**config.mk**
```make
export PLATFORM = asap7
export DESIGN_NAME = val2_shift_unit
export DESIGN_NICKNAME = d
export VERILOG_FILES = /design/src/rtl/val2_shift_unit.sv
export SDC_FILE = /design/constraint.sdc
export NUM_CORES = 1
export LEC_CHECK = 0
export BUFFER_PORTS_ARGS = -buffer_cell BUFx2_ASAP7_75t_R
export CAP_MARGIN = 5
export CORE_MARGIN = 1
export CORE_UTILIZATION = 34
export CORNER = BC
export CTS_CLUSTER_DIAMETER = 25
export DETAILED_ROUTE_END_ITERATION = 10
export GPL_ROUTABILITY_DRIVEN = 1
export PLACE_DENSITY_LB_ADDON = 0.08
export SYNTH_ARGS = -nofsm -noshare
export SYNTH_HDL_FRONTEND = slang
export SYNTH_SLANG_ARGS = --single-unit
```
**constraint.sdc**
```tcl
# times in ps, capacitances in fF
create_clock -name clk -period 275 [get_ports clk]
set_input_delay 41.25 -clock clk [delete_from_list [all_inputs] [get_ports clk]]
set_output_delay 41.25 -clock clk [all_outputs]
set_load 1 [all_outputs]
```
**src/rtl/val2_shift_unit.sv**
```systemverilog
// val2_shift_unit: iterative ARM operand-2 generator with valid/ready handshake and flush.
// Define VAL2_REG_SHIFT_EN to support register-amount shifts (val_Rs).
module val2_shift_unit #(
  parameter int DATA_W = 32,
  parameter int STEP = 4
) (
  input  logic              clk,
  input  logic              rst,
  input  logic              flush,
  input  logic              in_valid,
  output logic              in_ready,
  input  logic [DATA_W-1:0] val_Rm,
  input  logic [7:0]        val_Rs,
  input  logic [11:0]       shift_OP,
  input  logic              imm,
  input  logic              read_write,
  input  logic              carry_in,
  output logic              out_valid,
  input  logic              out_ready,
  output logic [DATA_W-1:0] val2,
  output logic              carry_out
);
  localparam int RW = $clog2(DATA_W) + 1;
  localparam logic [2:0] LSL = 3'd0, LSR = 3'd1, ASR = 3'd2, ROR = 3'd3, RRX = 3'd4;
  typedef enum logic [1:0] {IDLE, SHIFT, DONE} state_t;
  state_t state, state_n;
  logic [DATA_W-1:0] acc, acc_init, acc_step, ror;
  logic [DATA_W:0] lsl, lsr;
  logic signed [DATA_W:0] asr;
  logic cy, cy_init, cy_step;
  logic [2:0] op, op_init;
  logic [RW-1:0] rem, k;
  logic [8:0] n;
  logic [4:0] amt;
  assign amt = shift_OP[11:7];
`ifdef VAL2_REG_SHIFT_EN
  logic [8:0] lim;
  assign lim = (shift_OP[6:5] == 2'b10) ? 9'(DATA_W) : 9'(DATA_W + 1);
`else
  logic unused_rs;
  assign unused_rs = ^val_Rs;
`endif
  always_comb begin
    acc_init = val_Rm;
    cy_init = carry_in;
    op_init = {1'b0, shift_OP[6:5]};
    n = 9'(amt);
    if (read_write) begin
      acc_init = {{(DATA_W-12){shift_OP[11]}}, shift_OP};
      n = '0;
    end else if (imm) begin
      acc_init = DATA_W'(shift_OP[7:0]);
      op_init = ROR;
      n = 9'({shift_OP[11:8], 1'b0} & 5'(DATA_W - 1));
    end
`ifdef VAL2_REG_SHIFT_EN
    else if (shift_OP[4]) begin
      if (val_Rs == '0) begin
        n = '0;
      end else if (shift_OP[6:5] == 2'b11) begin
        n = 9'(val_Rs & 8'(DATA_W - 1));
        cy_init = (n == '0) ? val_Rm[DATA_W-1] : carry_in;
      end else begin
        n = (9'(val_Rs) > lim) ? lim : 9'(val_Rs);
      end
    end
`endif
    else if (amt == '0 && shift_OP[6:5] != 2'b00) begin
      // LSR/ASR #0 encode a full-width shift; ROR #0 encodes RRX
      op_init = (shift_OP[6:5] == 2'b11) ? RRX : op_init;
      n = (shift_OP[6:5] == 2'b11) ? 9'd1 : 9'(DATA_W);
    end
  end
  assign k = (rem < RW'(STEP)) ? rem : RW'(STEP);
  assign lsl = {cy, acc} << k;
  assign lsr = {acc, cy} >> k;
  assign asr = $signed({acc, cy}) >>> k;
  assign ror = (acc >> k) | (acc << (RW'(DATA_W) - k));
  always_comb begin
    acc_step = op == LSL ? lsl[DATA_W-1:0] : op == LSR ? lsr[DATA_W:1] :
               op == ASR ? asr[DATA_W:1] : op == ROR ? ror : {cy, acc[DATA_W-1:1]};
    cy_step = op == LSL ? lsl[DATA_W] : op == LSR ? lsr[0] :
              op == ASR ? asr[0] : op == ROR ? ror[DATA_W-1] : acc[0];
  end
  always_ff @(posedge clk) begin
    if (rst) state <= IDLE;
    else state <= state_n;
  end
  always_comb begin
    state_n = state;
    if (flush) state_n = IDLE;
    else if (state == IDLE) state_n = in_valid ? ((n == '0) ? DONE : SHIFT) : IDLE;
    else if (state == SHIFT) state_n = (rem <= RW'(STEP)) ? DONE : SHIFT;
    else if (state == DONE) state_n = (out_valid && out_ready) ? IDLE : DONE;
  end
  always_comb in_ready = (state == IDLE);
  // result is registered one cycle after DONE is entered, then held until taken
  always_ff @(posedge clk) begin
    if (rst) begin
      acc <= '0;
      cy <= 1'b0;
      op <= '0;
      rem <= '0;
      val2 <= '0;
      carry_out <= 1'b0;
      out_valid <= 1'b0;
    end else if (flush) begin
      out_valid <= 1'b0;
    end else if (state == IDLE && in_valid) begin
      acc <= acc_init;
      cy <= cy_init;
      op <= op_init;
      rem <= n[RW-1:0];
    end else if (state == SHIFT) begin
      acc <= acc_step;
      cy <= cy_step;
      rem <= rem - k;
    end else if (state == DONE) begin
      out_valid <= !(out_valid && out_ready);
      if (!out_valid) begin
        val2 <= acc;
        carry_out <= cy;
      end
    end
  end
endmodule
```
---- Word level (Yosys, flattened, before mapping) ----
Cells that the tools add are included.
storage, ports and cells
  bits in registers ....................... 78
  input bits .............................. 60
  output and inout bits ................... 35
  logic and storage cells ................. 76
cells by class
  add/subtract/negate cells ............... 2
  order comparisons ....................... 2
  equality and inequality tests ........... 6
  shifts and indexed selects .............. 5
  mux-type cells .......................... 32
  bitwise operators ....................... 5
  reduce and logical (&&, ||, !) cells .... 16
operator list
  cell                                                                          number
  32-bit 2-to-1 mux                                                             8
  6-bit 2-to-1 mux                                                              7
  33-bit by 6-bit left shift with 33-bit output                                 1
  33-bit by 6-bit right shift with 33-bit output                                1
  33-bit by 6-bit >>> shifter with 33-bit output                                1
  32-bit OR                                                                     1
  32-bit by 6-bit left shift with 32-bit output                                 1
  32-bit by 6-bit right shift with 32-bit output                                1
  2-bit 2-to-1 mux                                                              7
  3-bit 2-to-1 mux                                                              4
  9-bit zero test                                                               1
  3-bit by 2-bit equality test with 1-bit output, second input constant         2
  6-bit by 3-bit <= comparator with 1-bit output, second input constant         1
  6-bit by 3-bit less-than comparator with 1-bit output, second input constant  1
  1-bit 2-to-1 mux                                                              6
  6-bit subtractor                                                              1
  6-bit subtractor, first input constant                                        1
  5-bit zero test                                                               1
  5-bit AND reduction                                                           1
  2-bit equality test, second input constant                                    2
  1-bit inverter                                                                4
  2-bit AND reduction                                                           2
  2-bit nonzero test                                                            2
  3-bit by 1-bit equality test with 1-bit output, second input constant         1
  8 further kinds                                                               10

---- Logic depth before layout (Yosys ltp) ----
Gate-level depths: netlist (run 1).
  depth in word-level cells ............... 11
  mapped depth ............................ 9

---- Worst setup path after synthesis (run 1) ----
OpenSTA, ideal clock, no wires.
  kind .................................... reg-to-reg
  start ................................... reg rem[4]
  end ..................................... reg acc[29]
  library setup time ...................... 7.2 ps
  arrival time ............................ 220.7 ps
  data required time ...................... 267.8 ps
  slack ................................... 47.0 ps
  stages on the path, launching flop included .. 9
  path buffers ............................ 2
  cells stage by stage .................... DFFHQNx1 > NAND3x2 > OR3x1 > BUFx6f > BUFx6f > AOI211x1 > AO221x1 > AO222x2 > OA21x2
between the ends
  cells in the longest elaborated chain, start to end .. 11
ends and longest elaborated chain
  what                                                   line  text
  start, declared                                        32    logic [RW-1:0] rem, k;
  start signal, assigned                                 113   rem <= n[RW-1:0];
  start signal, assigned                                 117   rem <= rem - k;
  6-bit by 3-bit less-than comparator with 1-bit output  74    assign k = (rem < RW'(STEP)) ? rem : RW'(STEP);
  6-bit 2-to-1 mux (*)                                   74
  6-bit subtractor                                       78    assign ror = (acc >> k) | (acc << (RW'(DATA_W) - k));
  32-bit by 6-bit left shift with 32-bit output          78
  32-bit OR                                              78
  32-bit 2-to-1 mux (2 in series)                        81    op == ASR ? asr[DATA_W:1] : op == ROR ? ror : {cy, acc[DATA_W-1:1]};
  32-bit 2-to-1 mux                                      80    acc_step = op == LSL ? lsl[DATA_W-1:0] : op == LSR ? lsr[DATA_W:1] :
  32-bit 2-to-1 mux (*)                                  80
  32-bit 2-to-1 mux (*)                                  114   end else if (state == SHIFT) begin
  32-bit 2-to-1 mux (*)                                  109   end else if (state == IDLE && in_valid) begin
  end signal, assigned                                   110   acc <= acc_init;
  end signal, assigned                                   115   acc <= acc_step;
  end, declared                                          27    logic [DATA_W-1:0] acc, acc_init, acc_step, ror;
Mark *: on every way between the ends. The rest lies on a longest branch, timed or not. The select of a mux whose other input is x is not followed.
A chain may end at the register's enable or synchronous reset.

---- Final worst setup path (run 1) ----
  start ................................... reg rem[2]
  end ..................................... reg acc[18]
Same word-level chain as after synthesis.

==> reports/qor.yml, run 1 <==
die-height_um: 19.66
hold_depth: 3
synthCells: 906
reg2reg_setup_slack_ps: 15
fin_setup_tns_ps: 0
die_area_um2: 386.6
dr.pass1.iters: 4
cts_tree: "done"
die-width_um: 19.66
cp.buffers_inverters: 1
core_um2: 309.0
avgSynthCellArea_um2: 0.1171
cp-startpoint: "rem[2]$_SDFFE_PP0P_"
path_delay_family: "simple AND/OR/NAND/NOR gates"
maxCapViolCount: 0
nets: 1019
gp_congestion: 0.5936
ys_dominant_reg_cell: "DFFHQNx1"
cts_max_level: 3
crit_cells: 7
hold_viol_final: 0
num_vias: 9573
drv_slew: 0
syn_to_final_growth_pct: 8.812
outcome: "finished, final reports clean"
route.m3.wl_mm: 1.639
track_usage_pct: 11.01
synth_seq_cells: 78
synth_async_sr_flop_share_pct: 0
drt_iter0_markers: 323
synth.most_common_cell: "AO21x1"
grt_overflow_total: 0
wl_m2_mm: 1.530
wire_per_inst_um: 3.269
required_ps: 315
design_area_um2: 115.4
n_antenna_cell: 0
worstHoldPathType: "in2reg"
r2r_end: "acc[18]$_SDFFE_PP0P_"
via_per_inst: 8.750
cp-end-kind: "flop"
crit_end: "acc[18]$_SDFFE_PP0P_"
synth_top_area_cell: "DFFHQNx1"
synth_top_area_share_pct: 21.45
max_slew_margin_pct: 63.42
clock_latency_ps: 52
syn-num-nets: 966
ys_types: 42
setup_violations: 0
vdd_drop_max_mv: 2.466
hpwl_mm: 2.565
crit_chain: "AND4x2, NAND2x1, BUFx3, AOI211x1, AOI221x1, OA211x2, AOI221x1"
drt-total-wl_mm: 3.576
clock_path_buffers: 2
wl_m4_um: 333
p_leak_nw: 72.07
crit_path_top_delay_cell: "DFFHQNx1"
io_pins: 95
ant_nets: 0
yosysSeqAreaShare_pct: 21.45
cts_num_sinks: 78
cellPowerDensity_nw_per_um2: 11590
fmax_mhz: 3851
critPathKind: "reg2reg"
grt_pass1_wl_mm: 5.144
period_share_pct: 94.42
slowest_delay_ps: 57
drive_gt1_share_pct: 40.46
ctsResizeCount: 0
initial_core_util_pct: 34.33
start_kind: "flop"
post-route-drc-count: 0
placed_area_um2: 113.7
finClkSkew_ps: 4.902
num-fill-cells: 1692
crit_top_cell: "AOI221x1"
crit_fanout: 12
holdBufCountCts: 0
postCtsSetupBuffers: 0
grt_max_degree: 48
synthTopCellsByArea: "DFFHQNx1, AO21x1, OA211x2, OA21x2, BUFx2"
finalCriticalPeriod_ps: 259.7
numPortBuffers: 86
grt_pass1_vias: 8248
tightest_slew_ps: 117.1
rsz0062_at_grt: "no"
synth_common_cells: "AO21x1, INVx1, BUFx2, DFFHQNx1, OA211x2"
cp.arrival_ps: 300
path_clk_slew_ps: 22
cts_made_buffers: 9
r2r-start: "rem[2]$_SDFFE_PP0P_"
rows: 65
syn_area_um2: 106.1
root_buffer: "BUFx4"
reg2reg_depth: 7
yosys_warnings: 1
[cells in the final DEF, fill, tap and decap left out, types with 35 or more instances in the layout]
| cell type | n |
|---|---|
| INVx1 | 87 |
| AO21x1 | 101 |
| NAND2x1 | 68 |
| OA21x2 | 65 |
| AND2x2 | 35 |
| OA211x2 | 72 |
| DFFHQNx1 | 78 |
| BUFx2 | 86 |
| AO221x1 | 38 |
| BUFx3 | 45 |
[area by class of cell]
type / count / area (µm²) / share of cell area, %
Clock buffer: 11 / 1.152 / 0.9981
Clock inverter: 5 / 0.5103 / 0.4422
Inverter: 87 / 3.805 / 3.298
Multi-Input combinational cell: 641 / 71.59 / 62.03
Sequential cell: 78 / 22.74 / 19.71
Tap cell: 130 / 3.791 / 3.285
Timing Repair Buffer: 142 / 11.81 / 10.23
[per-stage QoR]
step	hold slack, ps	std cells	setup WS, ps	util [%]	power, mW
floorplan	40.01	906	47.04	-	0.9435
global placement	44.76	1078	24.58	36.81	1.054
detailed placement	44.89	1078	22.19	36.81	1.052
CTS	11.27	1094	17.85	37.35	1.338
global route	10.96	1094	7.608	37.35	1.376
finish	13.62	1094	15.33	37.35	1.337
[state kept, by name (all words and copies together), names as in the netlist]
register	cells
acc	32
carry_out	1
cy	1
op	3
out_valid	1
rem	6
state	2
val2	32
[worst min-delay path: stages]
cell and delay (ps):
BUFx2 13, OR2x2 17, AOI21x1 6
[per-layer routing]
metal  vias to the layer above  track usage (%)
M3                         567            20.83
M6                           0                0
M2                        5471            27.11
M1                        3463                -
M4                          70            3.630
M5                           2            2.028
M7                           -                0
[report_power, final]
| part | internal (mW) | switching [mW] | leakage [nW] | total, mW |
|---|---|---|---|---|
| registers | 0.459 | 0.0398 | 12.8 | 0.499 |
| clock network | 0.111 | 0.186 | 1.27 | 0.297 |
| logic | 0.243 | 0.299 | 58.0 | 0.542 |
[kinds of logic (layout without fill, tap and decap cells)]
family	Yosys count	in the layout	share of synthesized area, %
buffers and inverters	187	245	11.07
DFF	78	78	21.45
and+or+nand+nor	234	234	20.44
xor gates and xnor gates	1	1	0.1512
AOI/OAI and AO/OA	406	406	46.89
[worst min path at each step]
stage                        start                    end
2_1_floorplan  acc[1]$_SDFFE_PP0P_    acc[1]$_SDFFE_PP0P_
3_3_place_gp   acc[1]$_SDFFE_PP0P_    acc[1]$_SDFFE_PP0P_
6_report                     flush  state[0]$_SDFFE_PP0P_
4_1_cts                      flush  state[0]$_SDFFE_PP0P_
3_5_place_dp   acc[1]$_SDFFE_PP0P_    acc[1]$_SDFFE_PP0P_
5_1_grt                      flush  state[0]$_SDFFE_PP0P_
(Power assumes the default switching activity.)
==> run 2: changes to the inputs <==
clock period = 230 ps   (was 275 ps; I/O delays follow)
==> run 2 against run 1 <==
- the flow now finishes with violations (setup timing)
- global-route usage grew 0.068 points
- worst hold slack worse by 7.4 ps
- die area unchanged
- final area rose by 8.0%
- first-iteration DRC count fell by 21%
- largest cell class unchanged
- combinational power rose by 37%
- non-clock buffer count grew 73
==> reports/qor.yml, run 2 (same netlist as run 1, synthesis figures left out) <==
gp_congestion: 0.6111
start_kind: "flop"
p_leak_nw: 84.40
clock_latency_ps: 54
cp-startpoint: "rem[4]$_SDFFE_PP0P_"
fin_util_pct: 40.34
finalCriticalPeriod_ps: 237.6
num_vias: 9827
crit_end: "cy$_SDFFE_PP0P_"
die_area_um2: 386.6
cp-end-kind: "flop"
drt-total-wl_mm: 3.635
dr.pass1.iters: 4
final_cells: 1167
core_um2: 309.0
io_pins: 95
biggestRegsByFlops: "acc x32, val2 x32, rem x6"
cts_made_buffers: 9
num-fill-cells: 1649
root_buffer: "BUFx4"
post-route-drc-count: 0
reg2reg_setup_slack_ps: -8
p_int_mw: 1.080
hold_slack_ps: 6.222
die-width_um: 19.66
rsz0062_at_grt: "yes"
n_antenna_cell: 0
final_common_cell: "AO21x1"
pwr-share-clk_pct: 23.6
hold_depth: 3
ant_nets: 0
power_mw: 1.741
reg2reg_depth: 8
outcome: "finished, violations left"
dp_cells: 1131
crit_fanout: 22
syn_to_final_growth_pct: 17.51
fin_setup_tns_ps: -28.54
max_slew_margin_pct: 75.18
hpwl_mm: 2.684
path_clk_slew_ps: 26
maxCapViolCount: 0
vdd_drop_max_mv: 3.684
grt_max_degree: 39
track_usage_pct: 11.08
r2r-start: "rem[4]$_SDFFE_PP0P_"
cts_tree: "done"
hold_viol_final: 0
drive_gt1_share_pct: 45.52
cp.arrival_ps: 277
worstHoldPathType: "in2reg"
p_sw_uw: 660.7
numPortBuffers: 86
nets: 1092
fmax_mhz: 4209
placed_area_um2: 119.4
r2r_end: "cy$_SDFFE_PP0P_"
power_frac_comb_pct: 42.5
setup_violations: 10
design_area_um2: 124.6
wire_per_inst_um: 3.115
required_ps: 269
drt_iter0_markers: 255
worst_slack_ps: -7.590
cts_max_level: 3
place_ws_ps: -3.205
seq_power_share_pct: 33.9
cellPowerDensity_nw_per_um2: 13970
grt_pass1_vias: 8544
clock_path_buffers: 2
violations: "setup timing"
initial_core_util_pct: 34.33
p_sw_share_pct: 37.94
via_per_inst: 8.421
grt_overflow_total: 0
drv_slew: 0
die-height_um: 19.66
rows: 65
cts_num_sinks: 78
grt_pass1_wl_mm: 5.181
finClkSkew_ps: 5.542
layout_common_cells: "AO21x1, BUFx3, BUFx2, INVx1, DFFHQNx1"
critPathKind: "reg2reg"
period_share_pct: 103.3
tightest_slew_ps: 79.41
## run 2: cell count changes in the layout (fill, tap and decap cells not counted), sizes merged
cell and change:
CKINVDC +1, BUF +72
## run 2: per-layer routing
layer	wire (µm)	GRT usage, %
M4	443	3.802
M5	76	2.144
M6	7	0
M3	1640	20.80
M7	0	0
M2	1467	27.24
## run 2: critical path, cell delays in order, from the launching register on
cell,delay (ps)
DFFHQNx2,52
BUFx6f,16
NAND3x2,8
OR3x2,33
BUFx12f,19
AO21x2,27
AO221x1,25
OA211x2,23
AOI211x1,10
## run 2: cell type report
| type | count | area (µm²) | share of cell area [%] |
|---|---|---|---|
| Clock buffer | 10 | 1.356 | 1.088 |
| Clock inverter | 6 | 0.8311 | 0.6668 |
| Inverter | 87 | 3.805 | 3.053 |
| Multi-Input combinational cell | 641 | 71.91 | 57.70 |
| Sequential cell | 78 | 22.76 | 18.26 |
| Tap cell | 130 | 3.791 | 3.042 |
| Timing Repair Buffer | 215 | 20.18 | 16.19 |
## run 2: worst min path at each step
stage / startpoint / endpoint / slack (ps)
2_1_floorplan: acc[1]$_SDFFE_PP0P_ / acc[1]$_SDFFE_PP0P_ / 40
3_3_place_gp: acc[1]$_SDFFE_PP0P_ / acc[1]$_SDFFE_PP0P_ / 49
3_5_place_dp: acc[1]$_SDFFE_PP0P_ / acc[1]$_SDFFE_PP0P_ / 49
4_1_cts: flush / state[0]$_SDFFE_PP0P_ / 5
5_1_grt: flush / state[0]$_SDFFE_PP0P_ / 5
6_report: flush / state[0]$_SDFFE_PP0P_ / 6
## run 2: what timing repair did
item                                    CTS  global route
setup buffers                             4            15
pin swaps                                 2            15
resized for setup                         3            21
gates cloned                              0             2
endpoints found under the setup margin   11            28
hold buffers                              0             0
## run 2: power by group through the flow
stage / combinational [mW] / sequential [mW] / clock (mW)
global placement: 0.700 / 0.610 / 0
CTS: 0.710 / 0.589 / 0.414
floorplan: 0.533 / 0.596 / 0
detailed placement: 0.698 / 0.610 / 0
finish: 0.741 / 0.590 / 0.410
global route: 0.763 / 0.593 / 0.430
==> run 3: changes to the inputs <==
GPL_TIMING_DRIVEN = 0   (was unset)
==> run 3 against run 2 <==
- the run still ends with setup timing unresolved
- sequential cell count unchanged
- sequential power decreased by 1%
- clock power fell by 5.1%
- count of clock-buffer cells in the layout up 3
- final cell count decreased by 1.2%
- register-to-register slack improved by 3 ps
- utilization fell by 1.1 points
- non-clock buffer count down 13
- global-route usage increased by 2.1 points
- worst hold slack worse by 0.53 ps
- critical path depth down 1
- critical endpoint is now acc[29]$_SDFFE_PP0P_
- highest routed layer is now M7
==> reports/qor.yml, run 3 (same netlist as run 1, synthesis figures left out) <==
outcome: "finished, violations left"
violations: "setup timing"
fmax_mhz: 4256
crit_chain: "AND4x2, AND2x4, BUFx4f, AO32x1, AO221x1, AO222x2, OA21x2"
wire_per_inst_um: 3.764
grt_overflow_total: 0
tightest_slew_ps: 61.81
cp-end-kind: "flop"
initial_core_util_pct: 34.33
post-route-drc-count: 0
dp_cells: 1120
n_antenna_cell: 0
die_area_um2: 386.6
drt_iter0_markers: 424
die-height_um: 19.66
worst_slack_ps: -4.967
finalCriticalPeriod_ps: 235.0
crit_path_top_delay_cell: "DFFHQNx2"
core_um2: 309.0
path_clk_slew_ps: 21
syn_to_final_growth_pct: 14.35
worstHoldPathType: "in2reg"
clock_latency_ps: 51
num_vias: 10400
final_common_cell: "BUFx2"
cp.buffers_inverters: 1
register_area_um2: 22.79
fin_setup_tns_ps: -24.02
hold_depth: 2
required_ps: 281
start_kind: "flop"
holdBufCountCts: 0
biggestRegsByFlops: "acc x32, val2 x32, rem x6"
final_cells: 1153
period_share_pct: 102.2
track_usage_pct: 13.19
cp.arrival_ps: 286
clock_path_buffers: 2
rsz0062_at_grt: "yes"
cts_num_sinks: 78
reg2reg_depth: 7
design_area_um2: 121.3
route.m3.wl_mm: 2.004
p_leak_nw: 78.54
die-width_um: 19.66
drv_slew: 0
path_delay_family: "compound AO/OA/AOI/OAI gates"
cellPowerDensity_nw_per_um2: 14220
crit_cells: 7
io_pins: 95
wl_m2_mm: 1.602
multi_input_area_um2: 72.05
drt-total-wl_mm: 4.340
drive_gt1_share_pct: 45.45
wl_m4_um: 609
layout_common_cells: "BUFx2, AO21x1, INVx1, DFFHQNx1, OA211x2"
fin_util_pct: 39.25
maxCapViolCount: 0
finClkSkew_ps: 4.229
numPortBuffers: 84
power_mw: 1.725
root_buffer: "BUFx4"
max_slew_margin_pct: 80.69
vdd_drop_max_mv: 3.925
slowest_delay_ps: 56
cts_max_level: 3
ant_nets: 0
critPathKind: "reg2reg"
grt_pass1_vias: 8927
cts_made_buffers: 9
grt_max_degree: 13
grt_pass1_wl_mm: 5.945
cts_tree: "done"
hpwl_mm: 3.198
setup_violations: 9
via_per_inst: 9.023
nets: 1079
crit_fanout: 10
gp_congestion: 0.6528
placed_area_um2: 116.0
num-fill-cells: 1691
rows: 65
dr.pass1.iters: 5
hold_viol_final: 0
==> run 3: cell count changes in the layout (fill, tap and decap cells not counted), moves of 2 or more <==
| cell | change |
|---|---|
| NAND2x2 | +3 |
| BUFx12f | -2 |
| BUFx12 | +3 |
| BUFx3 | -66 |
| INVx5 | -4 |
| BUFx6f | -14 |
| AND4x1 | -3 |
| NAND2x1 | -3 |
| DFFHQNx2 | +2 |
| BUFx2 | +67 |
| DFFHQNx1 | -2 |
| BUFx4f | +3 |
| AND4x2 | +3 |
==> run 3: worst paths after layout <==
path / start / end / slack (ps)
max: rem[5]$_SDFFE_PP0P_ / acc[29]$_SDFFE_PP0P_ / -5
min: rst / acc[10]$_SDFFE_PP0P_ / 6
max reg2reg: rem[5]$_SDFFE_PP0P_ / acc[29]$_SDFFE_PP0P_ / -5
min reg2reg: acc[1]$_SDFFE_PP0P_ / acc[1]$_SDFFE_PP0P_ / 44
==> run 3: layer usage <==
layer	vias to the layer above	GRT usage (%)	part of all wire, %
M2	5636	30.06	37
M4	130	5.197	14
M5	11	2.715	2.6
M6	2	0	0.18
M1	3582	-	-
M7	-	0	0.023
M3	1043	26.11	46
==> run 3: report_power, final <==
group	leakage (nW)	internal (mW)	switching (mW)
Combinational	64.1	0.333	0.420
Sequential	12.9	0.550	0.0332
Clock	1.51	0.191	0.198
==> run 3: final cells by class <==
class	count	area share (%)
Clock inverter	2	0.1202
Timing Repair Buffer	102	6.492
Multi-Input combinational cell	641	59.41
Sequential cell	78	18.79
Tap cell	130	3.126
Buffer	100	7.526
Inverter	87	3.138
Clock buffer	13	1.395
==> run 3: timing repair <==
action | 4_1_cts | 5_1_grt
pin swaps | 4 | 4
setup buffers | 10 | 7
setup endpoints to repair | 41 | 33
gates resized for setup | 34 | 27
cloned | 0 | 1
==> run 3: worst reg2reg max path, stage by stage, from the launching register on <==
cell and delay [ps]:
DFFHQNx2 56, AND4x2 32, AND2x4 26, BUFx4f 20, AO32x1 28, AO221x1 25
AO222x2 30, OA21x2 17
==> run 3: through the flow <==
| stage | setup WS (ps) | hold slack, ps |
|---|---|---|
| 6_report | -4.967 | 5.691 |
| 5_1_grt | -7.711 | 5.580 |
| 4_1_cts | 0.1170 | 4.317 |
| 3_5_place_dp | -24.61 | 43.79 |
| 3_3_place_gp | -26.19 | 44.73 |
| 2_1_floorplan | 2.037 | 40.01 |
